The PDK used here is IHP SG13G2 with a modified .lib file: the timing, capacitance and power values were changed, while the .lef, .gds and wire RC files are unchanged. All results below are for the modified .lib, and differ from what the original PDK gives.

`src/rtl/dsp_pkg.sv`:
```
// ============================================================================
//  Module      : dsp_pkg
//  Description : Shared operand width, counter width and FSM state encodings
//                for the square / sqrt-family arithmetic blocks.
//  Revision    : 1.0 - initial release
// ============================================================================
`default_nettype none

package dsp_pkg;

   localparam int W     = 17;
   localparam int CNT_W = 5;

   // Index of the final shift-add step; the FSM leaves sop on this count.
   localparam logic [CNT_W-1:0] LAST_CNT = CNT_W'(W - 1);

   typedef enum logic [1:0] {
      ST_IDLE   = 2'd0,
      ST_SOP    = 2'd1,
      ST_DONE   = 2'd2,
      ST_UNUSED = 2'd3
   } state_e;

endpackage : dsp_pkg

`default_nettype wire

```
`src/rtl/square.sv`:
```
// ============================================================================
//  Module      : square
//  Description : Sequential unsigned squarer, one radix-2 shift-add step per
//                clock; fixed W+1 cycle latency from accept to result.
//  Revision    : 1.0 - initial release
// ============================================================================
`default_nettype none

module square
   import dsp_pkg::*;
(
   input  logic             clk,
   input  logic             reset,
   input  logic [W-1:0]     x_in,
   input  logic             start,
   output logic [2*W-1:0]   f_out,
   output logic             valid,
   output logic             busy,
   output logic [CNT_W-1:0] count_o,
   output logic [1:0]       s_o
);

   state_e             state_q,  state_d;
   logic [CNT_W-1:0]   count_q,  count_d;
   logic [W-1:0]       mcand_q,  mcand_d;
   logic [W-1:0]       mplier_q, mplier_d;
   logic [2*W-1:0]     acc_q,    acc_d;
   logic [2*W-1:0]     f_out_q,  f_out_d;
   logic               valid_q,  valid_d;
   logic               busy_q,   busy_d;

   logic [2*W-1:0]     w_addend;

   // Partial product for the current multiplier bit; the sum of all partials
   // is at most (2^W-1)^2, so the 2W-bit accumulator never wraps.
   assign w_addend = {{W{1'b0}}, mcand_q} << count_q;

   always_comb begin
      state_d  = state_q;
      count_d  = count_q;
      mcand_d  = mcand_q;
      mplier_d = mplier_q;
      acc_d    = acc_q;
      f_out_d  = f_out_q;
      valid_d  = 1'b0;
      busy_d   = busy_q;

      case (state_q)
         ST_IDLE: begin
            if (start) begin
               state_d  = ST_SOP;
               mcand_d  = x_in;
               mplier_d = x_in;
               acc_d    = '0;
               count_d  = '0;
               busy_d   = 1'b1;
            end
         end
         ST_SOP: begin
            if (mplier_q[count_q]) begin
               acc_d = acc_q + w_addend;
            end
            count_d = count_q + CNT_W'(1);
            if (count_q == LAST_CNT) begin
               state_d = ST_DONE;
            end
         end
         ST_DONE: begin
            f_out_d = acc_q;
            valid_d = 1'b1;
            busy_d  = 1'b0;
            state_d = ST_IDLE;
         end
         default: begin
            state_d = ST_IDLE;
            busy_d  = 1'b0;
         end
      endcase
   end

   always_ff @(posedge clk) begin
      if (reset) begin
         state_q  <= ST_IDLE;
         count_q  <= '0;
         mcand_q  <= '0;
         mplier_q <= '0;
         acc_q    <= '0;
         f_out_q  <= '0;
         valid_q  <= 1'b0;
         busy_q   <= 1'b0;
      end else begin
         state_q  <= state_d;
         count_q  <= count_d;
         mcand_q  <= mcand_d;
         mplier_q <= mplier_d;
         acc_q    <= acc_d;
         f_out_q  <= f_out_d;
         valid_q  <= valid_d;
         busy_q   <= busy_d;
      end
   end

   assign f_out   = f_out_q;
   assign valid   = valid_q;
   assign busy    = busy_q;
   assign count_o = count_q;
   assign s_o     = state_q;

endmodule : square

`default_nettype wire

```
`config.mk`:
```
export PLATFORM = ihp-sg13g2
export DESIGN_NAME = square
export DESIGN_NICKNAME = d
export VERILOG_FILES = /design/src/rtl/dsp_pkg.sv /design/src/rtl/square.sv
export SDC_FILE = /design/constraint.sdc
export NUM_CORES = 1
export LEC_CHECK = 0
export BUFFER_PORTS_ARGS = -buffer_cell sg13g2_buf_2
export CORE_AREA = 20 20 239 242
export CTS_CLUSTER_DIAMETER = 200
export DETAILED_ROUTE_END_ITERATION = 10
export DIE_AREA = 0 0 259 262
export LIB_FILES = /design/modified/sg13g2_stdcell_typ_1p20V_25C.lib
export SETUP_SLACK_MARGIN = 0.5
export SLEW_MARGIN = 20
export SYNTH_ARGS = -nofsm -noshare
export SYNTH_HDL_FRONTEND = slang
export SYNTH_SLANG_ARGS = --single-unit
```
`constraint.sdc`:
```
create_clock -name clk -period 3.85 [get_ports clk]
set_clock_uncertainty 0.15 [all_clocks]
set_input_delay 0.1925 -clock clk [delete_from_list [all_inputs] [get_ports clk]]
set_output_delay 0.1925 -clock clk [all_outputs]
set_load 0.02 [all_outputs]
```
`ihp-sg13g2_excerpts/config.mk`:
```
# From ihp-sg13g2/config.mk (excerpt)
# The design's config.mk overrides what is set with ?=.
export DONT_USE_CELLS += \
sg13g2_lgcp_1 \
sg13g2_sighold \
sg13g2_slgcp_1 \
sg13g2_dfrbp_2
export IO_PLACER_V ?= Metal2
export IO_PLACER_H ?= Metal3
export CORE_MARGIN ?= 17.5
export PLACE_DENSITY ?= 0.65
export MIN_ROUTING_LAYER    ?= Metal2
export MAX_ROUTING_LAYER    ?= Metal5
```
`ihp-sg13g2_excerpts/tech.lef`:
```
# From ihp-sg13g2/lef/sg13g2_tech.lef (excerpt)
LAYER Metal1
  TYPE ROUTING ;
  DIRECTION HORIZONTAL ;
  PITCH 0.42 ;
  WIDTH 0.16 ;
END Metal1
LAYER Metal2
  TYPE ROUTING ;
  DIRECTION VERTICAL ;
  PITCH 0.48 ;
  WIDTH 0.20 ;
END Metal2
LAYER Metal3
  TYPE ROUTING ;
  DIRECTION HORIZONTAL ;
  PITCH 0.42 ;
  WIDTH 0.20 ;
END Metal3
LAYER Metal4
  TYPE ROUTING ;
  DIRECTION VERTICAL ;
  PITCH 0.48 ;
  WIDTH 0.20 ;
END Metal4
LAYER Metal5
  TYPE ROUTING ;
  DIRECTION HORIZONTAL ;
  PITCH 0.42 ;
  WIDTH 0.20 ;
END Metal5
# From ihp-sg13g2/lef/sg13g2_stdcell.lef (excerpt)
SITE CoreSite
  CLASS CORE ;
  SIZE 0.48 BY 3.78 ;
END CoreSite
```
`ihp-sg13g2_excerpts/setRC.tcl`:
```
# From ihp-sg13g2/setRC.tcl (excerpt)
# kohm/um and pF/um, for estimates until the routed wires are extracted.
set_layer_rc -layer Metal2 -resistance 2.53519E-03 -capacitance 1.69121E-04
set_layer_rc -layer Metal3 -resistance 1.54329E-03 -capacitance 1.82832E-04
set_layer_rc -layer Metal4 -resistance 6.31424E-04 -capacitance 1.66454E-04
set_layer_rc -layer Metal5 -resistance 6.84051E-04 -capacitance 8.57431E-05
set_wire_rc -signal -resistance 2.07259E-03 -capacitance 1.73072E-04
set_wire_rc -clock -resistance 2.48603E-03 -capacitance 1.44812E-04
```
`ihp-sg13g2_excerpts/modified/cells.lib`:
```
/* Modified .lib (not the original IHP SG13G2 values) */
/* Excerpt of the modified library that the flow read. Cells: for some kinds of gate, the type with
   the most instances after synthesis (run 1). Some cells of the worst setup path after layout (run
   1) are included. Delay tables are given for some arcs of that path, cut to the rows and columns
   near its slews and loads. Where several tables fit an arc's edges, the slowest sets its delay;
   tables that set no delay on this path are left out. Further tables are examples, with their first
   few index points only. Everything else is left out. */
/* /design/modified/sg13g2_stdcell_typ_1p20V_25C.lib (modified) */
library (sg13g2_stdcell_typ_1p20V_25C) {
  delay_model : table_lookup;
  capacitive_load_unit (1,pf);
  leakage_power_unit : "1pW";
  time_unit : "1ns";
  voltage_unit : "1V";
  nom_voltage : 1.2;
  power_lut_template (POWER_7x7ds1) {
    variable_1 : input_transition_time;
    variable_2 : total_output_net_capacitance;
  }
  lu_table_template (TIMING_DELAY_7x7ds1) {
    variable_1 : input_net_transition;
    variable_2 : total_output_net_capacitance;
  }
  power_lut_template (passive_POWER_7x1ds1) {
    variable_1 : input_transition_time;
  }
  cell (sg13g2_a21oi_1) {
    area : 9.072;
    cell_leakage_power : 160.268;
    pin (Y) {
      direction : "output";
      function : "!((A1*A2)+B1)";
    }
    pin (A1) {
      direction : "input";
      capacitance : 0.00213988;
    }
    pin (A2) {
      direction : "input";
      capacitance : 0.00216514;
    }
    pin (B1) {
      direction : "input";
      capacitance : 0.00204359;
    }
  }
  cell (sg13g2_a221oi_1) {
    area : 14.5152;
    pin (Y) {
      direction : "output";
      function : "!((A1*A2)+(B1*B2)+C1)";
      timing () {
        related_pin : "B1";
        timing_sense : negative_unate;
        timing_type : combinational;
        when : "(A1 * !A2 * B2 * !C1)";
        cell_rise (TIMING_DELAY_7x7ds1) {
          index_1 ("0.0186, 0.0966");
          index_2 ("0.001, 0.0234, 0.039");
          values ( \
            "0.112614, 0.349554, 0.511869", \
            "0.144084, 0.384621, 0.54764" \
          );
        }
      }
    }
    pin (A1) {
      direction : "input";
      capacitance : 0.00210625;
    }
    pin (A2) {
      direction : "input";
      capacitance : 0.00213175;
    }
    pin (B1) {
      direction : "input";
      capacitance : 0.00207642;
    }
    pin (B2) {
      direction : "input";
      capacitance : 0.00214462;
    }
    pin (C1) {
      direction : "input";
      capacitance : 0.00202769;
    }
  }
  cell (sg13g2_and2_1) {
    area : 9.072;
    cell_leakage_power : 180.269;
    pin (X) {
      direction : "output";
      function : "(A*B)";
    }
    pin (A) {
      direction : "input";
      capacitance : 0.00223745;
    }
    pin (B) {
      direction : "input";
      capacitance : 0.00223179;
    }
  }
  cell (sg13g2_and4_1) {
    area : 14.5152;
    pin (X) {
      direction : "output";
      function : "(A*B*C*D)";
      timing () {
        related_pin : "B";
        timing_sense : positive_unate;
        timing_type : combinational;
        cell_rise (TIMING_DELAY_7x7ds1) {
          index_1 ("0.0966, 0.174");
          index_2 ("0.001, 0.0234, 0.039");
          values ( \
            "0.185314, 0.283843, 0.33746", \
            "0.213061, 0.313314, 0.367149" \
          );
        }
      }
    }
    pin (A) {
      direction : "input";
      capacitance : 0.0020854;
    }
    pin (B) {
      direction : "input";
      capacitance : 0.0021963;
    }
    pin (C) {
      direction : "input";
      capacitance : 0.00219225;
    }
    pin (D) {
      direction : "input";
      capacitance : 0.00219925;
    }
  }
  cell (sg13g2_buf_1) {
    area : 7.2576;
    cell_leakage_power : 180.92;
    pin (X) {
      direction : "output";
      function : "A";
    }
    pin (A) {
      direction : "input";
      capacitance : 0.00174281;
    }
  }
  cell (sg13g2_buf_2) {
    area : 9.072;
    pin (X) {
      direction : "output";
      function : "A";
      timing () {
        related_pin : "A";
        timing_sense : positive_unate;
        timing_type : combinational;
        cell_rise (TIMING_DELAY_7x7ds1) {
          index_1 ("0.0186, 0.0966, 0.174");
          index_2 ("0.001, 0.0468, 0.078");
          values ( \
            "0.0470974, 0.10601, 0.142772", \
            "0.0785471, 0.138367, 0.17509", \
            "0.0988957, 0.15996, 0.196739" \
          );
        }
      }
    }
    pin (A) {
      direction : "input";
      capacitance : 0.00201683;
    }
  }
  cell (sg13g2_dfrbpq_1) {
    area : 48.9888;
    cell_leakage_power : 918.929;
    pin (Q) {
      direction : "output";
      function : "IQ";
    }
    pin (CLK) {
      direction : "input";
      capacitance : 0.00249271;
      internal_power () {
        rise_power (passive_POWER_7x1ds1) {
          index_1 ("0.0186, 0.0966, 0.174");
          values ( \
            "0.0118201, 0.0114067, 0.011435" \
          );
        }
      }
    }
    pin (D) {
      direction : "input";
      capacitance : 0.00127766;
    }
    pin (RESET_B) {
      direction : "input";
      capacitance : 0.00457799;
    }
    ff (IQ,IQN) {
      clear : "RESET_B'";
      clocked_on : "CLK";
      next_state : "D";
    }
  }
  cell (sg13g2_dfrbpq_2) {
    area : 50.8032;
    pin (Q) {
      direction : "output";
      function : "IQ";
      timing () {
        related_pin : "CLK";
        timing_sense : non_unate;
        timing_type : rising_edge;
        cell_fall (TIMING_DELAY_7x7ds1) {
          index_1 ("0.0186, 0.0966");
          index_2 ("0.001, 0.0468, 0.078");
          values ( \
            "0.198487, 0.272711, 0.314431", \
            "0.243204, 0.317342, 0.359107" \
          );
        }
      }
    }
    pin (CLK) {
      direction : "input";
      capacitance : 0.00250115;
    }
    pin (D) {
      direction : "input";
      capacitance : 0.00128095;
    }
    pin (RESET_B) {
      direction : "input";
      capacitance : 0.00461765;
    }
    ff (IQ,IQN) {
      clear : "RESET_B'";
      clocked_on : "CLK";
      next_state : "D";
    }
  }
  cell (sg13g2_inv_1) {
    area : 5.4432;
    cell_leakage_power : 127.896;
    pin (Y) {
      direction : "output";
      function : "!(A)";
    }
    pin (A) {
      direction : "input";
      capacitance : 0.00306817;
    }
  }
  cell (sg13g2_inv_4) {
    area : 10.8864;
    pin (Y) {
      direction : "output";
      function : "!(A)";
      timing () {
        related_pin : "A";
        timing_sense : negative_unate;
        timing_type : combinational;
        cell_rise (TIMING_DELAY_7x7ds1) {
          index_1 ("0.0186, 0.0966");
          index_2 ("0.001, 0.0936, 0.156");
          values ( \
            "0.0202191, 0.102136, 0.154657", \
            "0.0375899, 0.153457, 0.208011" \
          );
        }
      }
    }
    pin (A) {
      direction : "input";
      capacitance : 0.0120066;
    }
  }
  cell (sg13g2_mux2_1) {
    area : 18.144;
    pin (X) {
      direction : "output";
      function : "(!S*A0)+(S*A1)";
      timing () {
        related_pin : "S";
        timing_sense : negative_unate;
        timing_type : combinational;
        when : "(A0 * !A1)";
        cell_fall (TIMING_DELAY_7x7ds1) {
          index_1 ("0.174, 0.3294");
          index_2 ("0.001, 0.0234, 0.039");
          values ( \
            "0.168141, 0.225463, 0.257129", \
            "0.19469, 0.252094, 0.283673" \
          );
        }
      }
    }
    pin (A0) {
      direction : "input";
      capacitance : 0.00214102;
    }
    pin (A1) {
      direction : "input";
      capacitance : 0.00222115;
    }
    pin (S) {
      direction : "input";
      capacitance : 0.00388874;
    }
  }
  cell (sg13g2_mux4_1) {
    area : 38.1024;
    cell_leakage_power : 906.701;
    pin (X) {
      direction : "output";
      function : "(A0*(!S0*!S1))+(A1*(S0*!S1))+(A2*(!S0*S1))+(A3*(S0*S1))";
      internal_power () {
        related_pin : "S1";
        rise_power (POWER_7x7ds1) {
          index_1 ("0.0186, 0.0966, 0.174");
          index_2 ("0.001, 0.0234");
          values ( \
            "0.00580045, 0.00603382", \
            "0.0060293, 0.00631197", \
            "0.00624142, 0.00645522" \
          );
        }
      }
    }
    pin (A0) {
      direction : "input";
      capacitance : 0.00214245;
    }
    pin (A1) {
      direction : "input";
      capacitance : 0.002125;
    }
    pin (A2) {
      direction : "input";
      capacitance : 0.00214141;
    }
    pin (A3) {
      direction : "input";
      capacitance : 0.00218896;
    }
    pin (S0) {
      direction : "input";
      capacitance : 0.00635156;
    }
    pin (S1) {
      direction : "input";
      capacitance : 0.0038639;
    }
  }
  cell (sg13g2_nand2_1) {
    area : 7.2576;
    cell_leakage_power : 115.369;
    pin (Y) {
      direction : "output";
      function : "!(A*B)";
      internal_power () {
        related_pin : "B";
        rise_power (POWER_7x7ds1) {
          index_1 ("0.0186, 0.0966, 0.174");
          index_2 ("0.001, 0.0234");
          values ( \
            "0.00195651, 0.00210449", \
            "0.0018035, 0.00196796", \
            "0.00192019, 0.0019061" \
          );
        }
      }
    }
    pin (A) {
      direction : "input";
      capacitance : 0.00305909;
    }
    pin (B) {
      direction : "input";
      capacitance : 0.00315681;
    }
  }
  cell (sg13g2_nand4_1) {
    area : 10.8864;
    pin (Y) {
      direction : "output";
      function : "!(A*B*C*D)";
      timing () {
        related_pin : "A";
        timing_sense : negative_unate;
        timing_type : combinational;
        cell_fall (TIMING_DELAY_7x7ds1) {
          index_1 ("0.0186, 0.0966");
          index_2 ("0.001, 0.0234");
          values ( \
            "0.0577136, 0.238572", \
            "0.0841166, 0.272196" \
          );
        }
      }
    }
    pin (A) {
      direction : "input";
      capacitance : 0.00304329;
    }
    pin (B) {
      direction : "input";
      capacitance : 0.00319096;
    }
    pin (C) {
      direction : "input";
      capacitance : 0.00321081;
    }
    pin (D) {
      direction : "input";
      capacitance : 0.0031793;
    }
  }
  cell (sg13g2_nor2_1) {
    area : 7.2576;
    cell_leakage_power : 170.822;
    pin (Y) {
      direction : "output";
      function : "!(A+B)";
      timing () {
        related_pin : "A";
        timing_sense : negative_unate;
        timing_type : combinational;
        cell_rise (TIMING_DELAY_7x7ds1) {
          index_1 ("0.0186, 0.0966, 0.174");
          index_2 ("0.001, 0.0234");
          values ( \
            "0.0511764, 0.210959", \
            "0.0800449, 0.248929", \
            "0.095731, 0.282059" \
          );
        }
      }
    }
    pin (A) {
      direction : "input";
      capacitance : 0.00264539;
    }
    pin (B) {
      direction : "input";
      capacitance : 0.00253958;
    }
  }
  cell (sg13g2_o21ai_1) {
    area : 9.072;
    cell_leakage_power : 154.501;
    pin (Y) {
      direction : "output";
      function : "!((A1+A2)*B1)";
      timing () {
        related_pin : "A1";
        timing_sense : negative_unate;
        timing_type : combinational;
        cell_rise (TIMING_DELAY_7x7ds1) {
          index_1 ("0.0186, 0.0966");
          index_2 ("0.001, 0.0234");
          values ( \
            "0.0989254, 0.330968", \
            "0.141115, 0.378927" \
          );
        }
      }
    }
    pin (A1) {
      direction : "input";
      capacitance : 0.00249495;
    }
    pin (A2) {
      direction : "input";
      capacitance : 0.00247204;
    }
    pin (B1) {
      direction : "input";
      capacitance : 0.00237513;
    }
  }
  cell (sg13g2_or2_1) {
    area : 9.072;
    cell_leakage_power : 117.193;
    pin (X) {
      direction : "output";
      function : "(A+B)";
    }
    pin (A) {
      direction : "input";
      capacitance : 0.00241938;
    }
    pin (B) {
      direction : "input";
      capacitance : 0.00225118;
    }
  }
  cell (sg13g2_or4_1) {
    area : 14.5152;
    pin (X) {
      direction : "output";
      function : "(A+B+C+D)";
      timing () {
        related_pin : "B";
        timing_sense : positive_unate;
        timing_type : combinational;
        cell_fall (TIMING_DELAY_7x7ds1) {
          index_1 ("0.0966, 0.174");
          index_2 ("0.001, 0.0234, 0.039");
          values ( \
            "0.288913, 0.409968, 0.467539", \
            "0.316443, 0.438346, 0.496244" \
          );
        }
      }
    }
    pin (A) {
      direction : "input";
      capacitance : 0.00253609;
    }
    pin (B) {
      direction : "input";
      capacitance : 0.00244721;
    }
    pin (C) {
      direction : "input";
      capacitance : 0.0024151;
    }
    pin (D) {
      direction : "input";
      capacitance : 0.00233464;
    }
  }
  cell (sg13g2_tiehi) {
    area : 7.2576;
    cell_leakage_power : 69.0987;
    pin (L_HI) {
      direction : "output";
      function : "1";
    }
  }
  cell (sg13g2_xnor2_1) {
    area : 14.5152;
    cell_leakage_power : 202.558;
    pin (Y) {
      direction : "output";
      function : "!(A^B)";
      timing () {
        related_pin : "A";
        timing_sense : non_unate;
        timing_type : combinational;
        cell_rise (TIMING_DELAY_7x7ds1) {
          index_1 ("0.0186, 0.0966, 0.174");
          index_2 ("0.001, 0.0234, 0.039");
          values ( \
            "0.0592917, 0.203192, 0.301218", \
            "0.0893122, 0.238255, 0.336678", \
            "0.107961, 0.26854, 0.367813" \
          );
        }
      }
    }
    pin (A) {
      direction : "input";
      capacitance : 0.00449743;
    }
    pin (B) {
      direction : "input";
      capacitance : 0.00407065;
    }
  }
}
```
The following results are with the modified .lib, not the original.
==> Yosys cells after proc, flatten, opt, wreduce, memory -nomap -nowiden <==
Cells that the tools add are included.
{ "op_classes": {"bitwise_logic": 1, "eq_ne": 6, "muxes": 13, "n_lt_le_gt_ge": 1, "reduce_logical": 7, "shifts": 1, "n_addsub": 2} }
{ "op_table": {"columns": ["cell", "n"], "rows": [
  ["$mux W34", 2],
  ["$pmux W34 S2", 1],
  ["$add A34 B34 Y34", 1],
  ["$shl A17 B5 Y34", 1],
  ["$pmux W5 S2", 1],
  ["$reduce_and A2 Y1", 4],
  ["$lt A5 B6 Y1 const B", 1],
  ["$ne A2 B2 Y1 const B", 3],
  ["$add A5 B1 Y5 const B", 1],
  ["$bmux W1 S5", 1],
  ["$eq A5 B5 Y1 const B", 1],
  ["$mux W5", 1],
  ["$mux W2", 2],
  ["$pmux W2 S2", 1],
  ["$mux W1", 3],
  ["$reduce_and A3 Y1", 1],
  ["$eq A2 B1 Y1 const B", 1],
  ["$eq A2 B2 Y1 const B", 1],
  ["$logic_not A2 Y1", 1],
  ["$pmux W1 S2", 1],
  ["$reduce_bool A2 Y1", 1],
  ["$not A1 Y1", 1]
]} }
{ "totals": {"word_cells": 38, "register_bits": 94, "in_bits": 20} }

==> Longest topological paths before layout <==
Gate-level depths: netlist (run 1).
{ "logic_depth": {"word_depth": 4, "depth_mapped": 23, "depth_no_buf": 16} }

==> Least setup slack after synthesis (run 1) <==
No wires, ideal clock.
{ "synth_timing": {"path_type": "reg2reg", "start": "reg count_q[1], in the netlist count_o[1]", "end": "reg acc_q[33]", "setup_ns": 0.151, "arrival_ns": 3.015, "path_stages_with_launch": 21, "setup_slack_ns": 0.533, "synth_period_minus_slack_ns": 3.317, "path_cell_list": "dfrbpq_1 > buf_4 > buf_16 > buf_4 > buf_1 > nand3_1 > nor2_1 > a22oi_1 > a21oi_1 > xnor2_1 > nor4_2 > nand4_1 > and2_1 > o21ai_1 > and4_1 > a221oi_1 > or4_1 > a221oi_1 > mux2_1 > a221oi_1 > a21oi_2"} }
{ "synth_via": {"elab_chain_len": 4, "word_cells_on_any_way": 8, "classes_between": "add/sub: 1; eq/ne: 1; shift: 1; mux: 4; reduce/logical: 1"} }
{ "synth_rtl": {"columns": ["item", "line", "rtl"], "rows": [
  ["from (decl)", "square.sv:24", "logic [CNT_W-1:0] count_q, count_d;"],
  ["from (signal assigned)", "square.sv:93", "count_q <= count_d;"],
  ["$shl A17 B5 Y34 / $bmux W1 S5 (equally long branches)", "square.sv:36, square.sv:60", null],
  ["$add A34 B34 Y34 / $mux W1 (equally long branches)", "square.sv:61, square.sv:60", null],
  ["$mux W34 / $ne A2 B2 Y1 (equally long branches)", null, null],
  ["$pmux W34 S2 / $reduce_and A3 Y1 (equally long branches)", null, null],
  ["to (signal assigned)", "square.sv:87", "acc_q <= '0;"],
  ["to (signal assigned)", "square.sv:96", "acc_q <= acc_d;"],
  ["to (decl)", "square.sv:27", "logic [2*W-1:0] acc_q, acc_d;"]
]} }
Parallel ways exist; a longest one is shown, timed or not. The select of a mux whose other input is x is not followed.
A chain may end at the register's enable or synchronous reset.

==> Worst setup path after layout (run 1) <==
{ "layout_timing": {"start": "reg count_q[0], in the netlist count_o[0]", "end": "reg acc_q[33]"} }
Same word-level chain as after synthesis.

==> The excerpt's cells in the synthesized netlist (run 1) <==
{ "synth_cell_usage": {"columns": ["cell", "n", "area_um2"], "rows": [
  ["nand2_1", 160, 1161.2],
  ["buf_1", 115, 834.6],
  ["a21oi_1", 99, 898.1],
  ["dfrbpq_1", 94, 4604.9],
  ["nor2_1", 94, 682.2],
  ["o21ai_1", 67, 607.8],
  ["inv_1", 49, 266.7],
  ["mux4_1", 28, 1066.9],
  ["mux2_1", 23, 417.3],
  ["and2_1", 23, 208.7],
  ["xnor2_1", 20, 290.3],
  ["a221oi_1", 15, 217.7],
  ["nand4_1", 15, 163.3],
  ["or2_1", 12, 108.9],
  ["and4_1", 6, 87.1],
  ["or4_1", 6, 87.1],
  ["buf_2", 6, 54.4],
  ["tiehi", 1, 7.3],
  ["other types (20)", 219, 2466.0],
  ["all cells", 1052, 14230.6]
]} }

==> Cell delays on the worst setup path of the routed design (run 1) <==
With extracted wires. A load is pins plus wire; the timer also models wire resistance, so a delay can differ from the table's value at that load.
{ "layout_path_start": {"path_type": "reg2reg", "launch_clock_arrival_ns": 0.2168} }
{ "layout_arcs": {"columns": ["cell", "arc", "edges", "input_wire_delay_ns", "input_transition_ns", "fanout", "load_pF", "arc_delay_ns"], "rows": [
  ["dfrbpq_2", "CLK->Q", "rise->fall", 0.0000, 0.0223, 7, 0.0410, 0.2652],
  ["inv_4", "A->Y", "fall->rise", 0.0002, 0.0897, 8, 0.0539, 0.0999],
  ["buf_2", "A->X", "rise->rise", 0.0003, 0.0885, 2, 0.0179, 0.0972],
  ["mux4_1", "S0->X", "rise->fall", 0.0002, 0.0406, 2, 0.0156, 0.2248],
  ["mux4_1", "A2->X", "fall->fall", 0.0004, 0.0675, 4, 0.0258, 0.2408],
  ["o21ai_1", "A2->Y", "fall->rise", 0.0008, 0.0916, 1, 0.0035, 0.1547],
  ["and4_1", "B->X", "rise->rise", 0.0000, 0.1187, 2, 0.0109, 0.2370],
  ["nand4_1", "A->Y", "rise->fall", 0.0002, 0.0800, 1, 0.0028, 0.0932],
  ["a221oi_1", "C1->Y", "fall->rise", 0.0000, 0.0787, 1, 0.0043, 0.1269],
  ["buf_2", "A->X", "rise->rise", 0.0000, 0.1504, 2, 0.0106, 0.1053],
  ["o21ai_1", "A1->Y", "rise->fall", 0.0002, 0.0317, 1, 0.0041, 0.0948],
  ["buf_2", "A->X", "fall->fall", 0.0000, 0.0652, 5, 0.0252, 0.0968],
  ["o21ai_1", "A1->Y", "fall->rise", 0.0007, 0.0431, 2, 0.0082, 0.1868],
  ["or2_1", "A->X", "rise->rise", 0.0001, 0.1697, 3, 0.0085, 0.1928],
  ["a221oi_1", "A1->Y", "rise->fall", 0.0001, 0.0658, 2, 0.0073, 0.1209],
  ["or4_1", "B->X", "fall->fall", 0.0001, 0.1095, 2, 0.0101, 0.3429],
  ["a221oi_1", "B1->Y", "fall->rise", 0.0002, 0.0881, 2, 0.0093, 0.2293],
  ["mux2_1", "S->X", "rise->fall", 0.0001, 0.2116, 1, 0.0030, 0.1797],
  ["a221oi_1", "C1->Y", "fall->rise", 0.0000, 0.0310, 1, 0.0061, 0.1225],
  ["a21oi_2", "A2->Y", "rise->fall", 0.0000, 0.1789, 1, 0.0030, 0.1095]
]} }
{ "layout_path_end": {"arrival_ns": 3.5412, "required_time_ns": 3.7690, "setup_slack_ns": 0.2278} }

The following results are with the modified .lib, not the original.
==> results of run 1 <==
metal layers:
metal   vias up  share of wire, %
Metal5        -              0.25
Metal1     4187                 -
Metal4        6               5.9
Metal2     3624                49
Metal3      276                45
per-stage QoR:
step	cell area, µm²	cells	utilization, %
floorplan	14900	1145	-
CTS	16800	1276	35.1
global placement	15100	1183	31.6
detailed placement	15100	1183	31.6
global route	17400	1339	36.4
finish	17400	1339	36.4
critical path, cell delays in order, from the launching register on:
cell and delay, ns:
dfrbpq_2 0.27, inv_4 0.10, buf_2 0.10, mux4_1 0.22
mux4_1 0.24, o21ai_1 0.15, and4_1 0.24, nand4_1 0.09
a221oi_1 0.13, buf_2 0.11, o21ai_1 0.09, buf_2 0.10
o21ai_1 0.19, or2_1 0.19, a221oi_1 0.12, or4_1 0.34
a221oi_1 0.23, mux2_1 0.18, a221oi_1 0.12, a21oi_2 0.11
worst max-delay path by stage:
stage                                         to  slack (ns)               startpoint
after floorplan           acc_q[33]$_SDFFE_PP0P_        0.53  count_o[1]$_SDFFE_PP0P_
after global placement    acc_q[33]$_SDFFE_PP0P_        0.02  count_o[2]$_SDFFE_PP0P_
after detailed placement  acc_q[33]$_SDFFE_PP0P_       -0.06  count_o[0]$_SDFFE_PP0P_
after CTS                 acc_q[33]$_SDFFE_PP0P_        0.43  count_o[0]$_SDFFE_PP0P_
after global routing      acc_q[33]$_SDFFE_PP0P_       -0.01  count_o[1]$_SDFFE_PP0P_
final                     acc_q[33]$_SDFFE_PP0P_        0.23  count_o[0]$_SDFFE_PP0P_
kinds of logic (layout without fill, tap and decap cells):
logic type | Yosys count | count (layout) | synth area share [%]
other | 1 | 94 | 0.0510
XOR/XNOR | 31 | 31 | 3.16
AND/OR/NAND/NOR | 448 | 448 | 27.0
flip-flops | 94 | 94 | 32.4
AO/OA/AOI/OAI | 241 | 241 | 16.9
multiplexers | 52 | 52 | 10.6
buffers and inverters | 185 | 379 | 9.96
layout by cell type (no fill, tap or decap), types with 5 or more instances in the layout:
| master | n |
|---|---|
| nor2_1 | 91 |
| nor2b_1 | 13 |
| nor3_1 | 17 |
| nand2_1 | 155 |
| buf_8 | 8 |
| buf_16 | 18 |
| nand3b_1 | 9 |
| tiehi | 94 |
| or2_1 | 12 |
| buf_1 | 193 |
| a21oi_2 | 12 |
| a22oi_1 | 42 |
| a221oi_1 | 15 |
| xnor2_1 | 20 |
| dfrbpq_1 | 88 |
| nand4_1 | 15 |
| dfrbpq_2 | 6 |
| o21ai_1 | 67 |
| nand3_1 | 38 |
| nor4_1 | 9 |
| mux2_1 | 21 |
| a21o_1 | 15 |
| nand2b_1 | 15 |
| inv_1 | 48 |
| a21oi_1 | 88 |
| and2_1 | 21 |
| and3_1 | 11 |
| or3_1 | 6 |
| and4_1 | 6 |
| nand2_2 | 5 |
| xor2_1 | 11 |
| dlygate4sd3_1 | 9 |
| or4_1 | 6 |
| nor3_2 | 6 |
| buf_2 | 96 |
| mux4_1 | 28 |
registers in the layout, indices dropped and copies added (netlist names):
signal / flops
acc_q: 34
mplier_q: 17
f_out: 34
valid: 1
busy: 1
s_o: 2
count_o: 5
cell type report:
class,count,area (µm²)
fillers,3135,30400
multi-input cells,772,8370
flip-flops and latches,94,4620
repair buffers,309,2700
clock buffers,19,778
tie cells,94,682
inverters,51,294
timing repair:
item / in CTS / in global routing
hold buffers: 9 / 0
setup buffers: 65 / 63
endpoints found under the setup margin: 12 / 16
pin swaps: 44 / 47
gates resized for setup: 50 / 44
hold endpoints to repair: 9 / 0
report_power, final:
group          total [mW]  switching (mW)  internal (mW)
Sequential           1.45          0.0138           1.44
Combinational       0.227           0.123          0.104
Clock               0.877           0.266          0.610
==> flow_metrics.env, run 1 <==
export IMPL_ys_ff_latch=94
export IMPL_syn_area_mm2=0.0142
export IMPL_grt_pass1_wl_mm=50.2
export IMPL_wl_metal4_mm=1.92
export IMPL_seq_area_frac_synth_pct=32.4
export IMPL_detail_route_wirelength_mm=32.6
export IMPL_synth_avg_cell_area_um2=13.5
export IMPL_synth_top_area_share_pct=32.4
export IMPL_crit_type="reg -> reg"
export IMPL_powerDensity_mw_per_mm2=146
export IMPL_yosys_warnings=1
export IMPL_insertedDiodeCount=0
export IMPL_min_period_ns=3.62
export IMPL_synth_most_common_cell="nand2_1"
export IMPL_io_pins=63
export IMPL_hold_viol_final=0
export IMPL_num_rows=58
export IMPL_preCtsSetupSlack_ns=-0.0638
export IMPL_end_kind="register"
export IMPL_globalRoute_totalOverflow=0
export IMPL_min_from="x_in[7]"
export IMPL_drv_cap=0
export IMPL_startpoint_type="register"
export IMPL_grtUsagemetal4_pct=0.347
export IMPL_min_path_cells=3
export IMPL_via_per_inst=6.04
export IMPL_start_util_pct=29.7
export IMPL_rsz0062_at_grt="yes"
export IMPL_vias=8093
export IMPL_hold_end="mplier_q[7]$_SDFFE_PP0P_"
export IMPL_setup_ws_ns=0.228
export IMPL_htree_num_levels=4
export IMPL_synthTopCellsByCount="nand2_1 (160), buf_1 (115), a21oi_1 (99), dfrbpq_1 (94), nor2_1 (94)"
export IMPL_worst_pin_slew_ns=0.589
export IMPL_hp_class="in -> reg"
export IMPL_cts_sinks=94
export IMPL_grt_max_degree=17
export IMPL_drtPass1Iterations=4
export IMPL_required_ns=3.77
export IMPL_synth_area_leaders="dfrbpq_1 (32%), nand2_1 (8.2%), mux4_1 (7.5%), a21oi_1 (6.3%), buf_1 (5.9%)"
export IMPL_drv_fanout=1
export IMPL_track_usage_pct=6.23
export IMPL_rr_endpoint="acc_q[33]$_SDFFE_PP0P_"
export IMPL_tritoncts="built"
export IMPL_power_mw=2.55
export IMPL_cts_root_buf="buf_8"
export IMPL_cts_buffers_inserted=17
export IMPL_fin_crit_sh_pct=94.1
export IMPL_clock_fmax_mhz=276
export IMPL_dr_wl_metal3_mm=14.7
export IMPL_grt_pass1_vias=7944
export IMPL_metal3_usage_pct=10.6
export IMPL_io_buffers=62
export IMPL_dieHeight_um=262
export IMPL_clkTransAtPathRegs_ns=0.02
export IMPL_status="finished with violations"
export IMPL_die_area_mm2=0.0679
export IMPL_insertion_delay_ns=0.23
export IMPL_cts_buffer_depth=2
export IMPL_yosysTopAreaCell="dfrbpq_1"
export IMPL_violations="max-fanout violations"
export IMPL_drc=0
export IMPL_worst_path_max_fanout=8
export IMPL_max_slew_margin_rel_pct=76.5
export IMPL_nets=1359
export IMPL_core_area_mm2=0.0479
export IMPL_top_usage_layer="Metal2"
export IMPL_reg2reg_from="count_o[0]$_SDFFE_PP0P_"
export IMPL_place_congestion=0.536
export IMPL_worst_ir_drop_vdd_v=0.00486
export IMPL_slew_viol_final=0
export IMPL_rrSetupSlack_ns=0.23
export IMPL_arrival_ns=3.54
export IMPL_drive_gt1_share_pct=13.1
export IMPL_setup_viol=0
export IMPL_ys_types=38
export IMPL_post_dp_hpwl_mm=24.8
export IMPL_syn_to_final_growth_pct=22.6
export IMPL_avgRoutedWirePerCell_um=24.3
export IMPL_hold_ws_ns=0.0115
export IMPL_leakage_nw=2460
export IMPL_drt_metal2_wl_mm=15.8
export IMPL_route_antenna_remaining_nets=0
export IMPL_r2r_cells=19
export IMPL_finalSetupTns_ns=0
export IMPL_synth_cells=1052
export IMPL_antenna_found_initial=0
export IMPL_ys_flop_type="dfrbpq_1"
export IMPL_drtIter0Drc=387
export IMPL_use_metal2_pct=14.3
export IMPL_fp_dieW_um=259
export IMPL_tap_cells=0
Note: power is estimated with default switching activity, not from simulation.
==> run 2: changes to the inputs <==
GPL_TIMING_DRIVEN = 0   (was default)
HOLD_SLACK_MARGIN = 0.15   (was default)
The following results are with the modified .lib, not the original.
==> flow_metrics.env, run 2 (synthesis results as in run 1) <==
export IMPL_status="finished with violations"
export IMPL_violations="max-fanout violations, negative setup slack"
export IMPL_avgRoutedWirePerCell_um=26.9
export IMPL_slew_viol_final=0
export IMPL_hold_viol_final=0
export IMPL_worst_pin_slew_ns=0.399
export IMPL_cp_slowest_cell="nor4_2"
export IMPL_crit_path_frequent_cell="buf_1"
export IMPL_cts_buffers_inserted=17
export IMPL_powerDensity_mw_per_mm2=139
export IMPL_drtIter0Drc=591
export IMPL_max_slew_margin_rel_pct=84.1
export IMPL_drtPass1Iterations=5
export IMPL_die_area_mm2=0.0679
export IMPL_startpoint_type="register"
export IMPL_rr_endpoint="acc_q[10]$_SDFFE_PP0P_"
export IMPL_tritoncts="built"
export IMPL_cts_sinks=94
export IMPL_io_pins=63
export IMPL_worst_ir_drop_vdd_v=0.00476
export IMPL_htree_num_levels=4
export IMPL_min_path_cells=4
export IMPL_final_common_cell="buf_1"
export IMPL_place_congestion=0.544
export IMPL_route_antenna_remaining_nets=0
export IMPL_nets=1511
export IMPL_dieHeight_um=262
export IMPL_place_inst=1266
export IMPL_crit_type="reg -> reg"
export IMPL_hold_ws_ns=0.155
export IMPL_num_rows=58
export IMPL_drive_gt1_share_pct=14.0
export IMPL_syn_to_final_growth_pct=33.8
export IMPL_preCtsSetupSlack_ns=-0.472
export IMPL_reg2reg_from="count_o[1]$_SDFFE_PP0P_"
export IMPL_startpoint="count_o[1]$_SDFFE_PP0P_"
export IMPL_track_usage_pct=7.57
export IMPL_final_cell_mix="buf_1 (297), nand2_1 (156), buf_2 (111)"
export IMPL_cts_buffer_depth=2
export IMPL_drv_fanout=1
export IMPL_hold_end="busy$_SDFFE_PP0P_"
export IMPL_min_from="start"
export IMPL_grt_pass1_wl_mm=59.1
export IMPL_tap_cells=0
export IMPL_hp_class="in -> reg"
export IMPL_min_period_ns=4.09
export IMPL_arrival_ns=4.01
export IMPL_cts_root_buf="buf_8"
export IMPL_via_per_inst=6.05
export IMPL_fin_crit_sh_pct=106
export IMPL_fin_area_mm2=0.0190
export IMPL_power_mw=2.64
export IMPL_worst_path_max_fanout=5
export IMPL_grt_pass1_vias=8604
export IMPL_rrSetupSlack_ns=-0.24
export IMPL_setup_viol=4
export IMPL_required_ns=3.78
export IMPL_setup_ws_ns=-0.236
export IMPL_end_kind="register"
export IMPL_fp_dieW_um=259
export IMPL_core_area_mm2=0.0479
export IMPL_utilization_pct=39.8
export IMPL_clock_fmax_mhz=245
export IMPL_post_dp_hpwl_mm=29.0
export IMPL_r2r_cells=52
export IMPL_detail_route_wirelength_mm=40.1
export IMPL_start_util_pct=29.7
export IMPL_insertedDiodeCount=0
export IMPL_place_area_mm2=0.0159
export IMPL_drc=0
export IMPL_antenna_found_initial=0
export IMPL_slowest_delay_ns=0.23
export IMPL_clkTransAtPathRegs_ns=0.02
export IMPL_layoutNonFillerInstCount=1491
export IMPL_insertion_delay_ns=0.23
export IMPL_leakage_nw=2390
export IMPL_nFillCells=3029
export IMPL_rsz0062_at_grt="yes"
export IMPL_finalSetupTns_ns=-0.379
export IMPL_io_buffers=61
export IMPL_globalRoute_totalOverflow=0
export IMPL_drv_cap=0
export IMPL_vias=9025
export IMPL_grt_max_degree=17
## run 2: repair_timing
action,in CTS,in global routing
setup buffers,136,52
hold endpoints to repair,18,0
cloned,0,0
pin swaps,62,47
gates resized for setup,73,56
hold buffers,18,0
setup endpoints to repair,19,21
## run 2: worst max-delay path: cells and delay by family, from the launching register on
| kind | cells | cell delay (ns) |
|---|---|---|
| buffers and inverters | 44 | 2.52 |
| AND/OR/NAND/NOR | 3 | 0.37 |
| XOR/XNOR | 1 | 0.11 |
| multiplexers | 1 | 0.13 |
| flip-flops | 1 | 0.21 |
| AO/OA/AOI/OAI | 3 | 0.46 |
## run 2: layer usage
layer	part of all wire (%)	GRT usage, %	wire (µm)
Metal2	45	17.0	18100
Metal3	44	12.6	17500
Metal4	10	1.13	4160
Metal5	0.93	0.0413	373
## run 2: area by class of cell
class                           instances  area (µm²)  area share (%)
Multi-Input combinational cell        772        8370            44.0
Sequential cell                        94        4610            24.2
Timing Repair Buffer                  327        3060            16.1
Buffer                                134        1250            6.57
Clock buffer                           19         778            4.09
Tie cell                               94         682            3.58
Inverter                               51         290            1.52
## run 2: worst max-delay path by stage
| stage | slack [ns] | end | depth (start not counted) |
|---|---|---|---|
| after detailed placement | -0.47 | acc_q[33]$_SDFFE_PP0P_ | 23 |
| after CTS | 0.22 | acc_q[30]$_SDFFE_PP0P_ | 32 |
| after floorplan | 0.53 | acc_q[33]$_SDFFE_PP0P_ | 20 |
| after global placement | 0.05 | acc_q[33]$_SDFFE_PP0P_ | 20 |
| after global routing | -0.43 | acc_q[10]$_SDFFE_PP0P_ | 52 |
| final | -0.24 | acc_q[10]$_SDFFE_PP0P_ | 52 |
## run 2: power breakdown
group	total (mW)	internal, mW	switching [mW]
registers	1.44	1.44	0.00216
logic	0.315	0.148	0.167
clock network	0.891	0.610	0.279
total	2.64	2.19	0.448
==> run 3: changes to the inputs <==
--- a/config.mk
+++ b/config.mk
@@ -7,8 +7,8 @@
 export LEC_CHECK = 0
 export BUFFER_PORTS_ARGS = -buffer_cell sg13g2_buf_2
-export CORE_AREA = 20 20 239 242
+export CORE_AREA = 20 20 330 179
 export CTS_CLUSTER_DIAMETER = 200
 export DETAILED_ROUTE_END_ITERATION = 10
-export DIE_AREA = 0 0 259 262
+export DIE_AREA = 0 0 350 199
 export GPL_TIMING_DRIVEN = 0
 export HOLD_SLACK_MARGIN = 0.15
==> constraint.sdc (replaced) <==
create_clock -name clk -period 3.85 [get_ports clk]
set_clock_uncertainty 0.15 [all_clocks]
set_input_delay 0.77 -clock clk [delete_from_list [all_inputs] [get_ports clk]]
set_output_delay 0.77 -clock clk [all_outputs]
set_load 0.02 [all_outputs]
The following results are with the modified .lib, not the original.
==> flow_metrics.env, run 3 (synthesis results as in run 1) <==
export IMPL_start_util_pct=29.7
export IMPL_power_mw=2.62
export IMPL_worst_path_max_fanout=6
export IMPL_grt_max_degree=17
export IMPL_violations="max-fanout violations, negative setup slack"
export IMPL_route_antenna_remaining_nets=0
export IMPL_avgRoutedWirePerCell_um=29.9
export IMPL_p_int_mw=2.18
export IMPL_fin_area_mm2=0.0182
export IMPL_drtPass1Iterations=5
export IMPL_grt_pass1_vias=8602
export IMPL_arrival_ns=3.96
export IMPL_startpoint_type="register"
export IMPL_netSwitchingPower_uw=440
export IMPL_fin_crit_sh_pct=107
export IMPL_p_seq_share_pct=55.0
export IMPL_dr_wl_metal3_mm=20.7
export IMPL_nFillCells=3139
export IMPL_setup_ws_ns=-0.255
export IMPL_drt_metal2_wl_mm=17.8
export IMPL_grt_pass1_wl_mm=61.4
export IMPL_htree_num_levels=4
export IMPL_cts_hold_buf=0
export IMPL_fp_dieW_um=350
export IMPL_cts_buffers_inserted=17
export IMPL_wl_metal4_mm=1.88
export IMPL_drc=0
export IMPL_via_per_inst=6.18
export IMPL_rsz0062_at_grt="yes"
export IMPL_drive_gt1_share_pct=12.7
export IMPL_io_pins=63
export IMPL_insertion_delay_ns=0.17
export IMPL_place_congestion=0.551
export IMPL_clkTransAtPathRegs_ns=0.02
export IMPL_required_ns=3.71
export IMPL_seq_area_mm2=0.00461
export IMPL_post_dp_hpwl_mm=33.2
export IMPL_dieHeight_um=199
export IMPL_detail_route_wirelength_mm=42.6
export IMPL_vias=8789
export IMPL_hp_class="reg -> reg"
export IMPL_worst_pin_slew_ns=0.469
export IMPL_slew_viol_final=0
export IMPL_syn_to_final_growth_pct=27.9
export IMPL_clock_fmax_mhz=244
export IMPL_core_area_mm2=0.0480
export IMPL_drv_fanout=1
export IMPL_layoutNonFillerInstCount=1423
export IMPL_max_slew_margin_rel_pct=81.3
export IMPL_multi_input_area_mm2=0.00838
export IMPL_tritoncts="built"
export IMPL_drtIter0Drc=522
export IMPL_place_inst=1266
export IMPL_cts_root_buf="buf_16"
export IMPL_setup_viol=5
export IMPL_final_cell_mix="buf_1 (273), nand2_1 (159), buf_2 (95)"
export IMPL_switching_share_pct=16.8
export IMPL_track_usage_pct=7.78
export IMPL_final_common_cell="buf_1"
export IMPL_status="finished with violations"
export IMPL_die_area_mm2=0.0697
export IMPL_worst_ir_drop_vdd_v=0.00658
export IMPL_leakage_nw=2420
export IMPL_io_buffers=61
export IMPL_powerDensity_mw_per_mm2=144
export IMPL_insertedDiodeCount=0
export IMPL_num_rows=41
export IMPL_globalRoute_totalOverflow=0
export IMPL_end_kind="register"
export IMPL_crit_type="reg -> reg"
export IMPL_place_area_mm2=0.0159
export IMPL_min_period_ns=4.11
export IMPL_drv_cap=0
export IMPL_combinationalPowerShare_pct=10.3
export IMPL_hold_viol_final=0
export IMPL_cts_sinks=94
export IMPL_antenna_found_initial=0
export IMPL_finalSetupTns_ns=-0.828
export IMPL_cts_buffer_depth=2
export IMPL_tap_cells=0
export IMPL_p_clk_share_pct=34.8
export IMPL_nets=1443
run 3: cell types whose count changed in the layout (fill, tap and decap cells not counted), sizes merged:
cell / delta
buf: -50
dlygate4sd3: -18
run 3: cell type report:
class,count,area share (%)
flip-flops and latches,94,25.3
clock buffers,19,4.40
plain buffers,134,6.65
tie cells,94,3.75
repair buffers,259,12.2
inverters,51,1.62
multi-input cells,772,46.0
run 3: final timing paths:
check | from | cells past startpoint | endpoint | slack [ns]
worst min-delay path | f_out[6]$_SDFFE_PP0P_ | 2 | f_out[6]$_SDFFE_PP0P_ | 0.19
worst min register to register | f_out[6]$_SDFFE_PP0P_ | 2 | f_out[6]$_SDFFE_PP0P_ | 0.19
worst max register to register | count_o[0]$_SDFFE_PP0P_ | 27 | acc_q[33]$_SDFFE_PP0P_ | -0.26
worst max-delay path | count_o[0]$_SDFFE_PP0P_ | 27 | acc_q[33]$_SDFFE_PP0P_ | -0.26
run 3: timing repair:
action / in CTS / in global routing
setup buffers: 75 / 63
pin swaps: 51 / 66
resized for setup: 56 / 35
endpoints found under the setup margin: 23 / 20
endpoints found under the hold margin: 0 / 0
run 3: power groups by stage:
stage / combinational (mW) / sequential (mW) / clock, mW
after floorplan: 0.150 / 1.45 / 0
after global placement: 0.215 / 1.45 / 0
after detailed placement: 0.231 / 1.45 / 0
after CTS: 0.245 / 1.44 / 0.927
after global routing: 0.286 / 1.44 / 0.965
final: 0.268 / 1.44 / 0.910
run 3: metrics by stage:
stage | util, % | hold WS (ns) | worst slack, ns
floorplan | - | 0.188 | 0.533
global placement | 32.2 | 0.181 | -0.151
detailed placement | 33.1 | 0.185 | -0.570
CTS | 36.6 | 0.194 | -0.0387
global route | 37.9 | 0.209 | -0.368
finish | 37.9 | 0.188 | -0.255
run 3: layer usage:
metal   part of all wire [%]  global-route usage [%]  vias up
Metal5                   5.2                    1.26        -
Metal4                   4.4                   0.136       78
Metal3                    49                    14.5      431
Metal1                     -                       -     4359
Metal2                    42                    15.0     3921
run 3: worst max-delay path: stages, from the launching register on:
cell and delay (ns):
dfrbpq_2 0.22, buf_8 0.07, buf_16 0.06, buf_16 0.05, buf_1 0.07, mux4_1 0.21
buf_1 0.10, and2_1 0.09, buf_2 0.06, or4_1 0.24, a221oi_1 0.38, nand2b_1 0.18
a221oi_1 0.12, buf_2 0.10, o21ai_1 0.21, buf_4 0.15, o21ai_1 0.14, or2_1 0.23
buf_1 0.07, a221oi_1 0.19, or4_1 0.20, buf_1 0.07, a221oi_1 0.07, buf_2 0.09
buf_1 0.06, nand3b_1 0.11, a21o_1 0.17, a21oi_2 0.08
